### config.mk
export PLATFORM = ihp-sg13g2
export DESIGN_NAME = s_stream_collector
export DESIGN_NICKNAME = d
export VERILOG_FILES = /design/src/rtl/s_stream_collector.sv
export SDC_FILE = /design/constraint.sdc
export NUM_CORES = 1
export LEC_CHECK = 0
export ABC_AREA = 1
export BUFFER_PORTS_ARGS = -buffer_cell sg13g2_buf_4
export CAP_MARGIN = 25
export CORE_ASPECT_RATIO = 2
export CORE_MARGIN = 30
export CORE_UTILIZATION = 40
export CTS_CLUSTER_SIZE = 5
export DETAILED_ROUTE_END_ITERATION = 6
export GPL_TIMING_DRIVEN = 0
export HOLD_SLACK_MARGIN = 0.12
export SLEW_MARGIN = 0
export SYNTH_ARGS = -nofsm -noshare
export SYNTH_HDL_FRONTEND = slang
export SYNTH_SLANG_ARGS = --single-unit
### constraint.sdc
create_clock -name clk_i -period 1.05 [get_ports clk_i]
set_input_delay 0.21 -clock clk_i [delete_from_list [all_inputs] [get_ports clk_i]]
set_output_delay 0.21 -clock clk_i [all_outputs]
set_load 0.01 [all_outputs]
### src/rtl/s_stream_collector.sv
// Packs qualified s bits into WIDTH-bit frames with a valid/ready handoff,
// and runs an overlapping "101" detector with a saturating match counter.
module s_stream_collector #(
  parameter  int WIDTH = 8,
  localparam int CW    = $clog2(WIDTH + 1)
) (
  input  logic             clk_i,
  input  logic             rst_n_i,
  input  logic             s_in_i,
  input  logic             s_valid_i,
  output logic [WIDTH-1:0] frame_data_o,
  output logic [CW-1:0]    ones_count_o,
  output logic             frame_valid_o,
  input  logic             frame_ready_i,
  output logic             match_o,
  output logic [7:0]       match_count_o,
  output logic             overflow_o
);

  typedef enum logic {FILL, HOLD} frame_st_e;
  typedef enum logic [1:0] {IDLE, GOT1, GOT10} det_st_e;

  frame_st_e        fst_q, fst_d;
  det_st_e          det_q, det_d;
  logic [WIDTH-1:0] shift_q, shift_d;
  logic [CW-1:0]    acc_q, acc_d;
  logic [CW-1:0]    cnt_q, cnt_d;
  logic [WIDTH-1:0] data_q, data_d;
  logic [CW-1:0]    ones_q, ones_d;
  logic             fvalid_q, fvalid_d;
  logic             ovf_q, ovf_d;
  logic             match_q, match_d;
  logic [7:0]       mcnt_q, mcnt_d;
  logic [CW-1:0]    bit_ext;

  assign bit_ext = {{(CW-1){1'b0}}, s_in_i};

  always_ff @(posedge clk_i) begin
    if (!rst_n_i) begin
      fst_q    <= FILL;
      det_q    <= IDLE;
      shift_q  <= '0;
      acc_q    <= '0;
      cnt_q    <= '0;
      data_q   <= '0;
      ones_q   <= '0;
      fvalid_q <= 1'b0;
      ovf_q    <= 1'b0;
      match_q  <= 1'b0;
      mcnt_q   <= '0;
    end else begin
      fst_q    <= fst_d;
      det_q    <= det_d;
      shift_q  <= shift_d;
      acc_q    <= acc_d;
      cnt_q    <= cnt_d;
      data_q   <= data_d;
      ones_q   <= ones_d;
      fvalid_q <= fvalid_d;
      ovf_q    <= ovf_d;
      match_q  <= match_d;
      mcnt_q   <= mcnt_d;
    end
  end

  // Frame assembly / handoff
  always_comb begin
    fst_d    = fst_q;
    shift_d  = shift_q;
    acc_d    = acc_q;
    cnt_d    = cnt_q;
    data_d   = data_q;
    ones_d   = ones_q;
    fvalid_d = fvalid_q;
    ovf_d    = ovf_q;
    case (fst_q)
      FILL: begin
        if (s_valid_i) begin
          if (cnt_q == CW'(WIDTH - 1)) begin
            data_d   = {shift_q[WIDTH-2:0], s_in_i};
            ones_d   = acc_q + bit_ext;
            shift_d  = '0;
            acc_d    = '0;
            cnt_d    = '0;
            fvalid_d = 1'b1;
            fst_d    = HOLD;
          end else begin
            shift_d = {shift_q[WIDTH-2:0], s_in_i};
            acc_d   = acc_q + bit_ext;
            cnt_d   = cnt_q + CW'(1);
          end
        end
      end
      HOLD: begin
        if (frame_ready_i) begin
          fvalid_d = 1'b0;
          fst_d    = FILL;
          // A bit arriving with the handshake starts the next frame.
          if (s_valid_i) begin
            shift_d = {shift_q[WIDTH-2:0], s_in_i};
            acc_d   = bit_ext;
            cnt_d   = CW'(1);
          end
        end else if (s_valid_i) begin
          ovf_d = 1'b1;
        end
      end
      default: fst_d = FILL;
    endcase
  end

  // Detector sees every qualified bit, framed or dropped
  always_comb begin
    det_d   = det_q;
    match_d = 1'b0;
    mcnt_d  = mcnt_q;
    if (s_valid_i) begin
      case (det_q)
        IDLE:  det_d = s_in_i ? GOT1 : IDLE;
        GOT1:  det_d = s_in_i ? GOT1 : GOT10;
        GOT10: begin
          if (s_in_i) begin
            det_d   = GOT1;
            match_d = 1'b1;
          end else begin
            det_d = IDLE;
          end
        end
        default: det_d = IDLE;
      endcase
    end
    if (match_d && (mcnt_q != 8'hFF)) mcnt_d = mcnt_q + 8'd1;
  end

  assign frame_data_o  = data_q;
  assign ones_count_o  = ones_q;
  assign frame_valid_o = fvalid_q;
  assign match_o       = match_q;
  assign match_count_o = mcnt_q;
  assign overflow_o    = ovf_q;

endmodule

# Word-level counts from Yosys, hierarchy flattened
# Index checks and enable logic that the tools add are counted.
# op_classes
n_bitwise	2
muxes	29
reduce_logical	7
n_addsub	3
eq_ne	8
# op_table
operator	count
$mux 4	8
$mux 7	4
$pmux 4 s2	2
$pmux 7 s2	1
$reduce_and 3->1	4
$mux 1	10
$add 8x1->8 const B	1
$ne 2x2->1 const B	4
$ne 8x8->1 const B	1
$add 4x1->4	1
$add 4x1->4 const B	1
$eq 4x3->1 const B	1
$pmux 1 s2	2
$pmux 2 s2	1
$eq 2x1->1 const B	1
$eq 2x2->1 const B	1
$logic_not 2->1	1
$mux 2	1
$not 1->1	2
$reduce_or 2->1	1
$logic_and 1x1->1	1
# word_totals
output_inout_bits	23
elab_cells	60
inputBits	5
regBits	41

# Longest topological paths before layout
# Gate-level depths: netlist of the first run.
# depth
depth_word	4
ltp_mapped	7
ltp_nobuf	7

# Worst setup path before layout of the first run
# OpenSTA, ideal clock, no wires.
# synth_timing
path_type	reg-to-reg
start	reg mcnt_q[0] (netlist: match_count_o[0])
end	reg mcnt_q[0] (netlist: match_count_o[0])
required_time_ns	0.932
slack_ns	-0.063
setup_time_ns	0.118
n_path_buf	0
path_stages_with_launch	8
synth_period_minus_slack_ns	1.113
arrival_time_ns	0.994
cell_sequence	dfrbpq_1 nand3_1 nor3_2 nand4_1 nand2_2 inv_2 nor2_1 nor2_1
# synth_via
elab_chain_len	2
word_cells_on_any_way	3
cone_classes	add/sub (1); eq/ne (1); reduce/logical (1)
# synth_rtl
element	line_no	source
start: declaration	33	logic [7:0] mcnt_q, mcnt_d;
start signal: assignment	62	mcnt_q <= mcnt_d;
parallel branches: the longest is 2 deep, another holds $add 8x1->8	-	
# Parallel ways; which one is timed is not known.
# A chain may end at the register's enable or synchronous reset.

# Worst setup path in the final report of the first run
# layout_timing
start	reg cnt_q[0]
end	reg ones_q[0] (netlist: ones_count_o[0])
# layout_via
elab_chain_len	2
# layout_rtl
element	line_no	source
start: declaration	27	logic [CW-1:0] cnt_q, cnt_d;
start signal: assignment	56	cnt_q <= cnt_d;
$eq 4x3->1	79	if (cnt_q == CW'(WIDTH - 1)) begin
$reduce_and 3->1 (no source line)	-	
end signal: assignment	58	ones_q <= ones_d;
end: declaration	29	logic [CW-1:0] ones_q, ones_d;
# Every way passes these cells.

==> key figures, run 1 <==
Yosys
  • Yosys Warn Count: 1
  • Yosys reg bits: roughly 40
  • Top post-synthesis cells by area: dfrbpq_1 (58%), a21oi_1 (10%), nand2_1 (6.9%)
  • Syn Inst Count: 213
  • Sequential-to-total area share from yosys stat: roughly 58%
  • Area share of the largest cell type after synthesis: approximately 60%
  • Count of cell types in the netlist: 22
  • Simple-Gate Fraction of Synth Area: 15.63%
  • Syn_area_per_cell: between 15 and 20 um2
  • Area leader, netlist: dfrbpq_1
  • Largest family of logic cells by synthesized area: compound AO/OA/AOI/OAI gates
  • Post-synthesis xor/xnor area fraction: under 10%
  • Multiplexer area fraction after synthesis: 0%
  • Syn Std Cell Area: ~3400 um2
  • Compound-gate portion of the synthesized area: 16.53%

Min path
  • Min-Delay Path Class: input port to flip-flop

Global routing
  • Largest net degree at the start of global routing: 9
  • GRT Overall Usage: under 10%
  • Number of global-route vias before repair: 1685
  • Total gr overflow: 0
  • First-pass GRT wire length: 11.51 mm
  • Initial antenna violation count: 0

Placed design
  • Dpl cells: 288
  • Port Buf Inserts: 26
  • Placer Congestion: about 0.5
  • Hpwl dp: 5.438 mm
  • Dpl ws: -0.3973 ns

Timing
  • Slew HR: between 80% and 90%
  • Setup violators final: 4
  • Period minus WS final: between 1 and 1.5 ns
  • Fin crit share: 103.4%
  • Max-fanout violation count: 0
  • Final Hold Fails: 0
  • Max-slew violation count: 0
  • Skew final: ~0.0067 ns
  • RSZ-0062 raised after global routing: true
  • Measured slew at the worst slew-check pin: approximately 0.32 ns
  • Max Clk Rate: 921.2 MHz
  • Final worst slack: -0.03550 ns

Power
  • Lkg Pwr: around 250 nW
  • Total Power: roughly 3.0 mW
  • VDD IR max: 5.207 mV
  • Power Density: 618.1 nW/um2

CTS
  • Root Buffer: buf_4
  • Htree depth: 3
  • # clock sinks: 41
  • CTS Buf Count: 9
  • Clock Pin Slew Worst Setup and Hold Paths: around 0.050 ns
  • Post-CTS Hold Fix Bufs: 0
  • CTS tree: done
  • Clock Latency Late Sink: 0.23 ns
  • Clock Path Buffers: 2

Die
  • Chip height: approximately 190 um
  • Starting Density: about two fifths
  • Core area: about 8400 um2
  • Boundary Pins: 28
  • DIE AREA: 24030 um2
  • Die Wd: 125.6 um
  • Num rows: 34
  • Num tapcells: 0

Setup path
  • CP max FO: 8
  • Arrival time worst endpoint: between 1 and 1.5 ns
  • CP endpoint kind: flip-flop
  • CP Class: flip-flop to flip-flop
  • Critical path data required time: approximately 1.2 ns
  • CP startpoint kind: flip-flop

Route
  • First-iteration detailed-routing DRC count: approximately 110
  • 1st-pass router iterations: 4
  • Remaining DRCs: 0
  • Routed Antenna Nets: 0
  • Wirelength per Cell: between 20 and 25 um
  • Total Wirelength: roughly 7.6 mm
  • Vias per cell: between 5 and 6
  • Total number of vias: between 1500 and 2000

Cells and area
  • Final-layout fill cell count: between 400 and 500
  • Commonest non-fill, non-tap cell in the layout: tiehi
  • Layout cell share with drive strength beyond 1: between 20% and 30%
  • Fin nets: 326
  • Finished Layout Cells: 326
  • ANT cells: 0
  • Commonest non-fill, non-tap cells in the layout: tiehi (41), buf_4 (36), dfrbpq_1 (35)
  • Area grow syn2layout: 41.53%

Status
  • Outcome: finished with violations
  • Failing checks: setup timing

Run
  • Max cap viols: 0
==> metal layers <==
metal	track usage [%]	up-vias	wire, um
Metal1	-	912	-
Metal2	13.15	759	4627
Metal3	5.638	45	2694
Metal4	0	0	310
Metal5	0	-	0
==> flip-flops by register name (all words and copies together) (netlist names) <==
| signal | cells |
|---|---|
| frame_valid_o | 1 |
| match_count_o | 8 |
| cnt_q | 4 |
| overflow_o | 1 |
| frame_data_o | 8 |
| det_q | 2 |
| shift_q | 7 |
| fst_q | 1 |
| match_o | 1 |
| acc_q | 4 |
| ones_count_o | 4 |
==> area by class of cell <==
class	count	area (um2)	area share, %
clock buffer	9	130.6	2.678
inverter	29	181.4	3.719
buffer	5	74.39	1.525
multi-input combinational	136	1335	27.37
sequential	41	2019	41.39
timing repair buffer	58	802.0	16.44
tie	41	297.6	6.099
clock inverter	7	38.10	0.7810
==> worst max-delay path, stage by stage (launching register included) <==
cell      delay (ns)
dfrbpq_2        0.20
nand2_2         0.06
inv_2           0.03
nand3_1         0.15
nor2_2          0.12
buf_8           0.12
buf_16          0.08
buf_16          0.07
o21ai_1         0.06
a21oi_1         0.07
==> per-stage QoR <==
step | util, % | cell area, um2 | hold slack, ns | setup TNS, ns
after CTS | 54.65 | 4585 | 0.1825 | -0.04144
after detailed placement | 49.89 | 4186 | 0.2706 | -8.894
after floorplan | - | 3743 | 0.2544 | -0.1681
after global routing | 58.15 | 4879 | 0.1733 | -0.9273
after global placement | 49.11 | 4121 | 0.2715 | -5.972
final | 58.15 | 4879 | 0.1975 | -0.07348
==> power by group <==
group | total [mW] | internal (mW) | switching (mW)
Sequential | 2.16 | 2.14 | 0.0172
Combinational | 0.135 | 0.0444 | 0.0909
Clock | 0.720 | 0.335 | 0.385
==> worst paths after layout <==
kind | slack (ns) | start | to | depth (start not counted)
setup reg to reg | -0.04 | cnt_q[0] | ones_count_o[0] | 9
hold reg to reg | 0.28 | cnt_q[3] | cnt_q[3] | 2
hold / removal | 0.20 | s_valid_i | overflow_o | 3
setup / recovery | -0.04 | cnt_q[0] | ones_count_o[0] | 9
==> repair_timing <==
item                                    in CTS  in global routing
endpoints found under the setup margin      31                 29
resized for setup                           30                 32
endpoints found under the hold margin        0                  0
setup buffers                               16                 12
pin swaps                                    6                 14
==> logic make-up (layout without fill, tap and decap cells) <==
| group | after synthesis | in the layout |
|---|---|---|
| XOR/XNOR | 8 | 8 |
| AND/OR/NAND/NOR | 66 | 66 |
| buffers and inverters | 35 | 108 |
| AO/OA/AOI/OAI | 62 | 62 |
| flip-flops | 41 | 41 |
| other | 1 | 41 |
==> cell usage after synthesis <==
cell type  count
o21ai_1       21
nand2_1       33
nor3_1         3
nor2_2         1
xnor2_1        5
buf_1          4
tiehi          1
xor2_1         3
buf_2          2
nand2_2        1
a21oi_1       39
a22oi_1        1
nor3_2         2
nor2b_1        2
inv_2          1
nor2_1        12
a221oi_1       1
inv_1         28
nand3_1        8
nand2b_1       2
nand4_1        2
dfrbpq_1      41
No activity file was read; power rests on OpenSTA's default activity.
==> run 2: changes to the inputs <==
--- a/config.mk
+++ b/config.mk
@@ -6,6 +6,7 @@
 export NUM_CORES = 1
 export LEC_CHECK = 0
 export ABC_AREA = 1
+export ABC_CLOCK_PERIOD_IN_PS = 1050
 export BUFFER_PORTS_ARGS = -buffer_cell sg13g2_buf_4
 export CAP_MARGIN = 25
 export CORE_ASPECT_RATIO = 2
@@ -15,6 +16,8 @@
 export DETAILED_ROUTE_END_ITERATION = 6
 export GPL_TIMING_DRIVEN = 0
 export HOLD_SLACK_MARGIN = 0.12
+export PLACE_DENSITY = 0.68
+export SKIP_CTS_REPAIR_TIMING = 1
 export SLEW_MARGIN = 0
 export SYNTH_ARGS = -nofsm -noshare
 export SYNTH_HDL_FRONTEND = slang
==> run 2 against run 1 <==
  * Combinational power decreased by 7%
  * Sequential share of layout area increased by 0.99 points
  * Wire length decreased by 6.4%
  * Highest routed layer unchanged
  * Register-to-register slack got worse by 0.05 ns
  * Largest cell class unchanged
  * Worst hold slack got worse by 0.0030 ns
  * First-iteration DRC count decreased by 31%
  * Setup slack got worse by 0.051 ns
  * Critical path depth decreased by 2
  * Clock skew decreased by 0.0037 ns
  * Utilization decreased by 1.4 points
  * Die area unchanged
  * The run still ends with setup timing unresolved
==> key figures, run 2 (synthesis results as in run 1) <==
Timing
  • Setup TNS: -0.6258 ns
  • Skew final: a little under 0.003 ns
  • Period minus WS final: 1.137 ns
  • Measured slew at the worst slew-check pin: 0.3027 ns
  • Final Hold Fails: 0
  • Setup violators final: 11
  • Max-fanout violation count: 0
  • Final worst slack: -0.08675 ns
  • Max Clk Rate: ~900 MHz
  • RSZ-0062 raised after global routing: true
  • Max-slew violation count: 0
  • Fin crit share: 108.3%
  • Slew HR: between 80 and 90%

Cells and area
  • Area grow syn2layout: 38.21%
  • Finished Cell Area: ~4800 um2
  • Layout cell share with drive strength beyond 1: 23.38%
  • Commonest non-fill, non-tap cell in the layout: tiehi
  • Finished Layout Cells: ~330
  • ANT cells: 0
  • Commonest non-fill, non-tap cells in the layout: tiehi (41), buf_4 (36), dfrbpq_1 (35)
  • Fin nets: about 330

CTS
  • Clock Latency Late Sink: roughly 0.23 ns
  • Root Buffer: buf_4
  • Htree depth: 3
  • Clock Pin Slew Worst Setup and Hold Paths: 0.04 ns
  • CTS tree: done
  • Clock Path Buffers: 2
  • CTS Buf Count: 9
  • # clock sinks: between 40 and 50

Setup path
  • R2R setup slack: -0.09 ns
  • CP Class: flip-flop to flip-flop
  • CP endpoint kind: flip-flop
  • Worst R2R End: match_count_o[2]
  • Arrival time worst endpoint: 1.24 ns
  • Critical path, cell by cell: nand3_1, nor3_2, nand4_1, buf_2, nand2_2, nand2_2, a21oi_1
  • Critical path data required time: ~1.2 ns
  • Critical Path Max Stage Delay: about 0.20 ns
  • CP max FO: 7
  • Cell count of the worst reg-to-reg path: 7
  • Crit Reg-Reg Startpoint: match_count_o[0]
  • Worst-path cell with the longest stage delay: dfrbpq_2
  • Most used cell, CP: nand2_2
  • CP startpoint kind: flip-flop

Die
  • Num rows: 34
  • Num tapcells: 0
  • DIE AREA: about 24000 um2
  • Core area: 8390 um2
  • Starting Density: between 40% and 50%
  • Chip height: approximately 190 um
  • Die Wd: 125.6 um
  • Boundary Pins: 28

Run
  • Max cap viols: 0

Route
  • Metal4 WL: 409 um
  • Metal3 routed WL: 2.606 mm
  • Remaining DRCs: 0
  • Routed Antenna Nets: 0
  • Total number of vias: between 1500 and 2000
  • Routed Metal2 length: between 4 and 5 mm
  • 1st-pass router iterations: 4
  • First-iteration detailed-routing DRC count: 73
  • Total Wirelength: around 7 mm
  • Wirelength per Cell: roughly 22 um
  • Vias per cell: approximately 5.2

Power
  • P_sw: about 0.47 mW
  • Switching share of power: ~16%
  • VDD IR max: 6.662 mV
  • Lkg Pwr: between 200 and 250 nW
  • Clk pwr share: 23.7%
  • Logic pwr share: 4.2%
  • Int Power: roughly 2.5 mW
  • Power Density: 628.2 nW/um2
  • Sequential share of power: just over 70%

Min path
  • Hold depth: 3
  • Min-Delay Path Class: input port to flip-flop
  • Hold Path Origin: rst_n_i
  • Worst Hold Path EP: match_count_o[6]

Status
  • Outcome: finished with violations
  • Failing checks: setup timing

Placed design
  • Port Buf Inserts: 26
  • Dpl cells: between 200 and 300
  • Hpwl dp: around 5.5 mm
  • Dpl ws: -0.3888 ns
  • Dpl cell area: 4186 um2
  • Placer Congestion: a little over 0.5

Global routing
  • Total gr overflow: 0
  • Initial antenna violation count: 0
  • Largest net degree at the start of global routing: 9
  • GRT Overall Usage: under 10%
  • First-pass GRT wire length: between 10 and 15 mm
  • Number of global-route vias before repair: around 1600
-- run 2: changes by cell type in the layout (fill, tap and decap cells not counted), sizes merged --
cell / before / now
buf: 72 / 71
-- run 2: final cells by class --
type | instances | area [um2]
Buffer | 6 | 61.69
Clock buffer | 9 | 130.6
Clock inverter | 7 | 38.10
Fill cell | 482 | 3625
Inverter | 29 | 181.4
Multi-Input combinational cell | 136 | 1288
Sequential cell | 41 | 2019
Tie cell | 41 | 297.6
Timing Repair Buffer | 56 | 747.5
-- run 2: power groups by stage --
| stage | Combinational (mW) | Clock (mW) | Sequential, mW |
|---|---|---|---|
| CTS | 0.112 | 0.731 | 2.16 |
| global placement | 0.103 | 0 | 2.18 |
| floorplan | 0.0732 | 0 | 2.18 |
| finish | 0.125 | 0.709 | 2.16 |
| detailed placement | 0.111 | 0 | 2.18 |
| global route | 0.142 | 0.791 | 2.16 |
-- run 2: critical path, delay by kind of cell (launching register included) --
kind,cells,cell delay [ns]
DFF,1,0.20
buffers and inverters,1,0.12
AOI/OAI and AO/OA,1,0.07
and+or+nand+nor,5,0.60
-- run 2: metal layers --
layer | vias to the layer above | part of all wire (%) | track usage (%)
Metal2 | 740 | 58 | 12.03
Metal3 | 51 | 36 | 5.460
Metal1 | 913 | - | -
Metal5 | - | 0 | 0
Metal4 | 0 | 5.7 | 0
-- run 2: through the flow --
step                util [%]  power (mW)  hold WS [ns]
floorplan                  -       2.253        0.2544
global placement       49.11       2.287        0.2708
detailed placement     49.89       2.295        0.2705
CTS                    51.90       2.998        0.1866
global route           56.79       3.091        0.1885
finish                 56.79       2.993        0.1945
-- run 2: worst max-delay path by stage --
stage / slack (ns) / start / to / depth (start not counted)
2_1_floorplan: -0.03 / match_count_o[2] / match_count_o[0] / 7
3_3_place_gp: -0.31 / match_count_o[0] / match_count_o[2] / 6
3_5_place_dp: -0.39 / frame_ready_i / shift_q[3] / 10
4_1_cts: -0.39 / cnt_q[0] / ones_count_o[0] / 9
5_1_grt: -0.17 / match_count_o[2] / match_count_o[2] / 7
6_report: -0.09 / match_count_o[0] / match_count_o[2] / 7
==> run 3: changes to the inputs <==
--- a/config.mk
+++ b/config.mk
@@ -17,7 +17,6 @@
 export GPL_TIMING_DRIVEN = 0
 export HOLD_SLACK_MARGIN = 0.12
 export PLACE_DENSITY = 0.68
-export SKIP_CTS_REPAIR_TIMING = 1
 export SLEW_MARGIN = 0
 export SYNTH_ARGS = -nofsm -noshare
 export SYNTH_HDL_FRONTEND = slang
==> run 3 against run 2 <==
  * The run still ends with setup timing unresolved
  * Cell area rose by 3.5%
  * Power rose by 0.58%
  * Worst hold slack got worse by 0.0099 ns
  * Utilization rose by 2.0 points
  * Maximum frequency rose by 6.6%
  * Final cell count rose by 4.3%
  * Critical path depth rose by 1
  * Sequential share of layout area fell by 1.4 points
  * Critical endpoint is now match_count_o[0]
  * Largest cell class unchanged
==> key figures, run 3 (synthesis results as in run 1) <==
CTS
  • CTS Buf Count: 9
  • CTS tree: done
  • # clock sinks: 41
  • Clock Latency Late Sink: about 0.23 ns
  • Clock Path Buffers: 2
  • Post-CTS Hold Fix Bufs: 0
  • Htree depth: 3
  • Root Buffer: buf_4
  • Clock Pin Slew Worst Setup and Hold Paths: ~0.04 ns

Timing
  • Fin crit share: 101.5%
  • Period minus WS final: approximately 1.1 ns
  • RSZ-0062 raised after global routing: true
  • Skew final: between 0.003 and 0.004 ns
  • Max-slew violation count: 0
  • Setup TNS: -0.08246 ns
  • Measured slew at the worst slew-check pin: 0.2072 ns
  • Slew HR: between 90% and 100%
  • Max Clk Rate: approximately 940 MHz
  • Setup violators final: 8
  • Final worst slack: -0.01621 ns
  • Final Hold Fails: 0
  • Max-fanout violation count: 0

Setup path
  • CP max FO: 5
  • Worst R2R End: match_count_o[0]
  • CP endpoint kind: flip-flop
  • Critical path data required time: 1.17 ns
  • CP startpoint kind: flip-flop
  • CP Class: flip-flop to flip-flop
  • Arrival time worst endpoint: 1.19 ns
  • Crit Reg-Reg Startpoint: match_count_o[0]
  • Cell count of the worst reg-to-reg path: 8
  • R2R setup slack: -0.02 ns

Min path
  • Worst Hold Path EP: frame_data_o[0]
  • Min-Delay Path Class: input port to flip-flop
  • Hold Path Origin: s_in_i
  • Hold depth: 3

Power
  • VDD IR max: 6.567 mV
  • Lkg Pwr: between 200 and 250 nW
  • Power Density: 610.2 nW/um2

Cells and area
  • Layout Utilization: 58.80%
  • Commonest non-fill, non-tap cell in the layout: tiehi
  • Area grow syn2layout: 43.11%
  • ANT cells: 0
  • Finished Cell Area: 4933 um2
  • Finished Layout Cells: 339
  • Commonest non-fill, non-tap cells in the layout: tiehi (41), buf_4 (37), buf_1 (35), dfrbpq_1 (35), a21oi_1 (31)
  • Layout cell share with drive strength beyond 1: between 20% and 30%
  • Fin nets: between 300 and 400

Placed design
  • Dpl cells: between 200 and 300
  • Dpl cell area: 4186 um2
  • Hpwl dp: ~5.5 mm
  • Placer Congestion: 0.5040
  • Port Buf Inserts: 26

Die
  • Die Wd: 125.6 um
  • Num tapcells: 0
  • Num rows: 34
  • Core area: 8390 um2
  • Starting Density: approximately two fifths
  • Chip height: between 150 and 200 um
  • DIE AREA: 24030 um2
  • Boundary Pins: 28

Status
  • Failing checks: setup timing
  • Outcome: finished with violations

Route
  • Wirelength per Cell: roughly 23 um
  • First-iteration detailed-routing DRC count: between 100 and 150
  • Remaining DRCs: 0
  • Vias per cell: around 5.3
  • Routed Antenna Nets: 0
  • Total Wirelength: about 7.7 mm
  • Total number of vias: ~1800
  • 1st-pass router iterations: 4

Run
  • Max cap viols: 0

Global routing
  • Initial antenna violation count: 0
  • Number of global-route vias before repair: between 1500 and 2000
  • GRT Overall Usage: roughly 4.5%
  • Largest net degree at the start of global routing: 9
  • First-pass GRT wire length: about 11 mm
  • Total gr overflow: 0
run 3: cell types whose count changed in the layout (fill, tap and decap cells not counted), moves of 2 or more:
cell     delta
buf_1      +10
a21oi_1     -3
nand2_2     +5
buf_2       +3
a21oi_2     +3
inv_2       +2
nand2_1     -5
run 3: area by class of cell:
type                    instances  area (um2)
multi-input cells             136        1330
repair buffers                 71       870.9
clock inverters                 7       38.10
clock buffers                   9       130.6
plain buffers                   5       74.39
inverters                      29       172.4
fillers                       470        3456
flip-flops and latches         41        2019
tie cells                      41       297.6
run 3: power breakdown:
group	internal [mW]	switching, mW	total [mW]
sequential	2.14	0.0157	2.16
clock	0.335	0.379	0.714
combinational	0.0482	0.0894	0.138
total	2.53	0.484	3.01
run 3: how the worst max path moves through the flow:
stage                           startpoint                to  slack (ns)  depth (start not counted)
after floorplan           match_count_o[2]  match_count_o[0]       -0.03                          7
after global placement    match_count_o[0]  match_count_o[2]       -0.31                          6
after detailed placement     frame_ready_i        shift_q[3]       -0.39                         10
after CTS                         cnt_q[0]          cnt_q[1]       -0.03                         13
after global routing              cnt_q[1]   ones_count_o[0]       -0.11                          9
final                     match_count_o[0]  match_count_o[0]       -0.02                          8
run 3: routing by layer:
layer | GRT usage [%] | routed length [um] | up-vias
Metal1 | - | - | 941
Metal2 | 13.04 | 4515 | 801
Metal3 | 5.593 | 2648 | 67
Metal4 | 0.2331 | 511 | 0
Metal5 | 0 | 0 | -
run 3: what timing repair did:
action,CTS,global route
resized for setup,37,21
setup endpoints to repair,30,34
setup buffers,26,19
pin swaps,8,11
run 3: per-stage QoR:
| stage | setup WS [ns] | hold WS [ns] | power [mW] |
|---|---|---|---|
| 3_3_place_gp | -0.3112 | 0.2708 | 2.287 |
| 4_1_cts | -0.02588 | 0.1866 | 3.013 |
| 2_1_floorplan | -0.02815 | 0.2544 | 2.253 |
| 5_1_grt | -0.1101 | 0.1786 | 3.107 |
| 6_report | -0.01621 | 0.1846 | 3.010 |
| 3_5_place_dp | -0.3888 | 0.2705 | 2.295 |
run 3: worst max-delay path, cell delays in order (launching register included):
cell,delay [ns]
dfrbpq_2,0.19
nand3_1,0.12
nor3_2,0.12
nand4_1,0.19
nand2_2,0.11
buf_1,0.10
inv_2,0.04
nor2_2,0.05
nor2_1,0.04
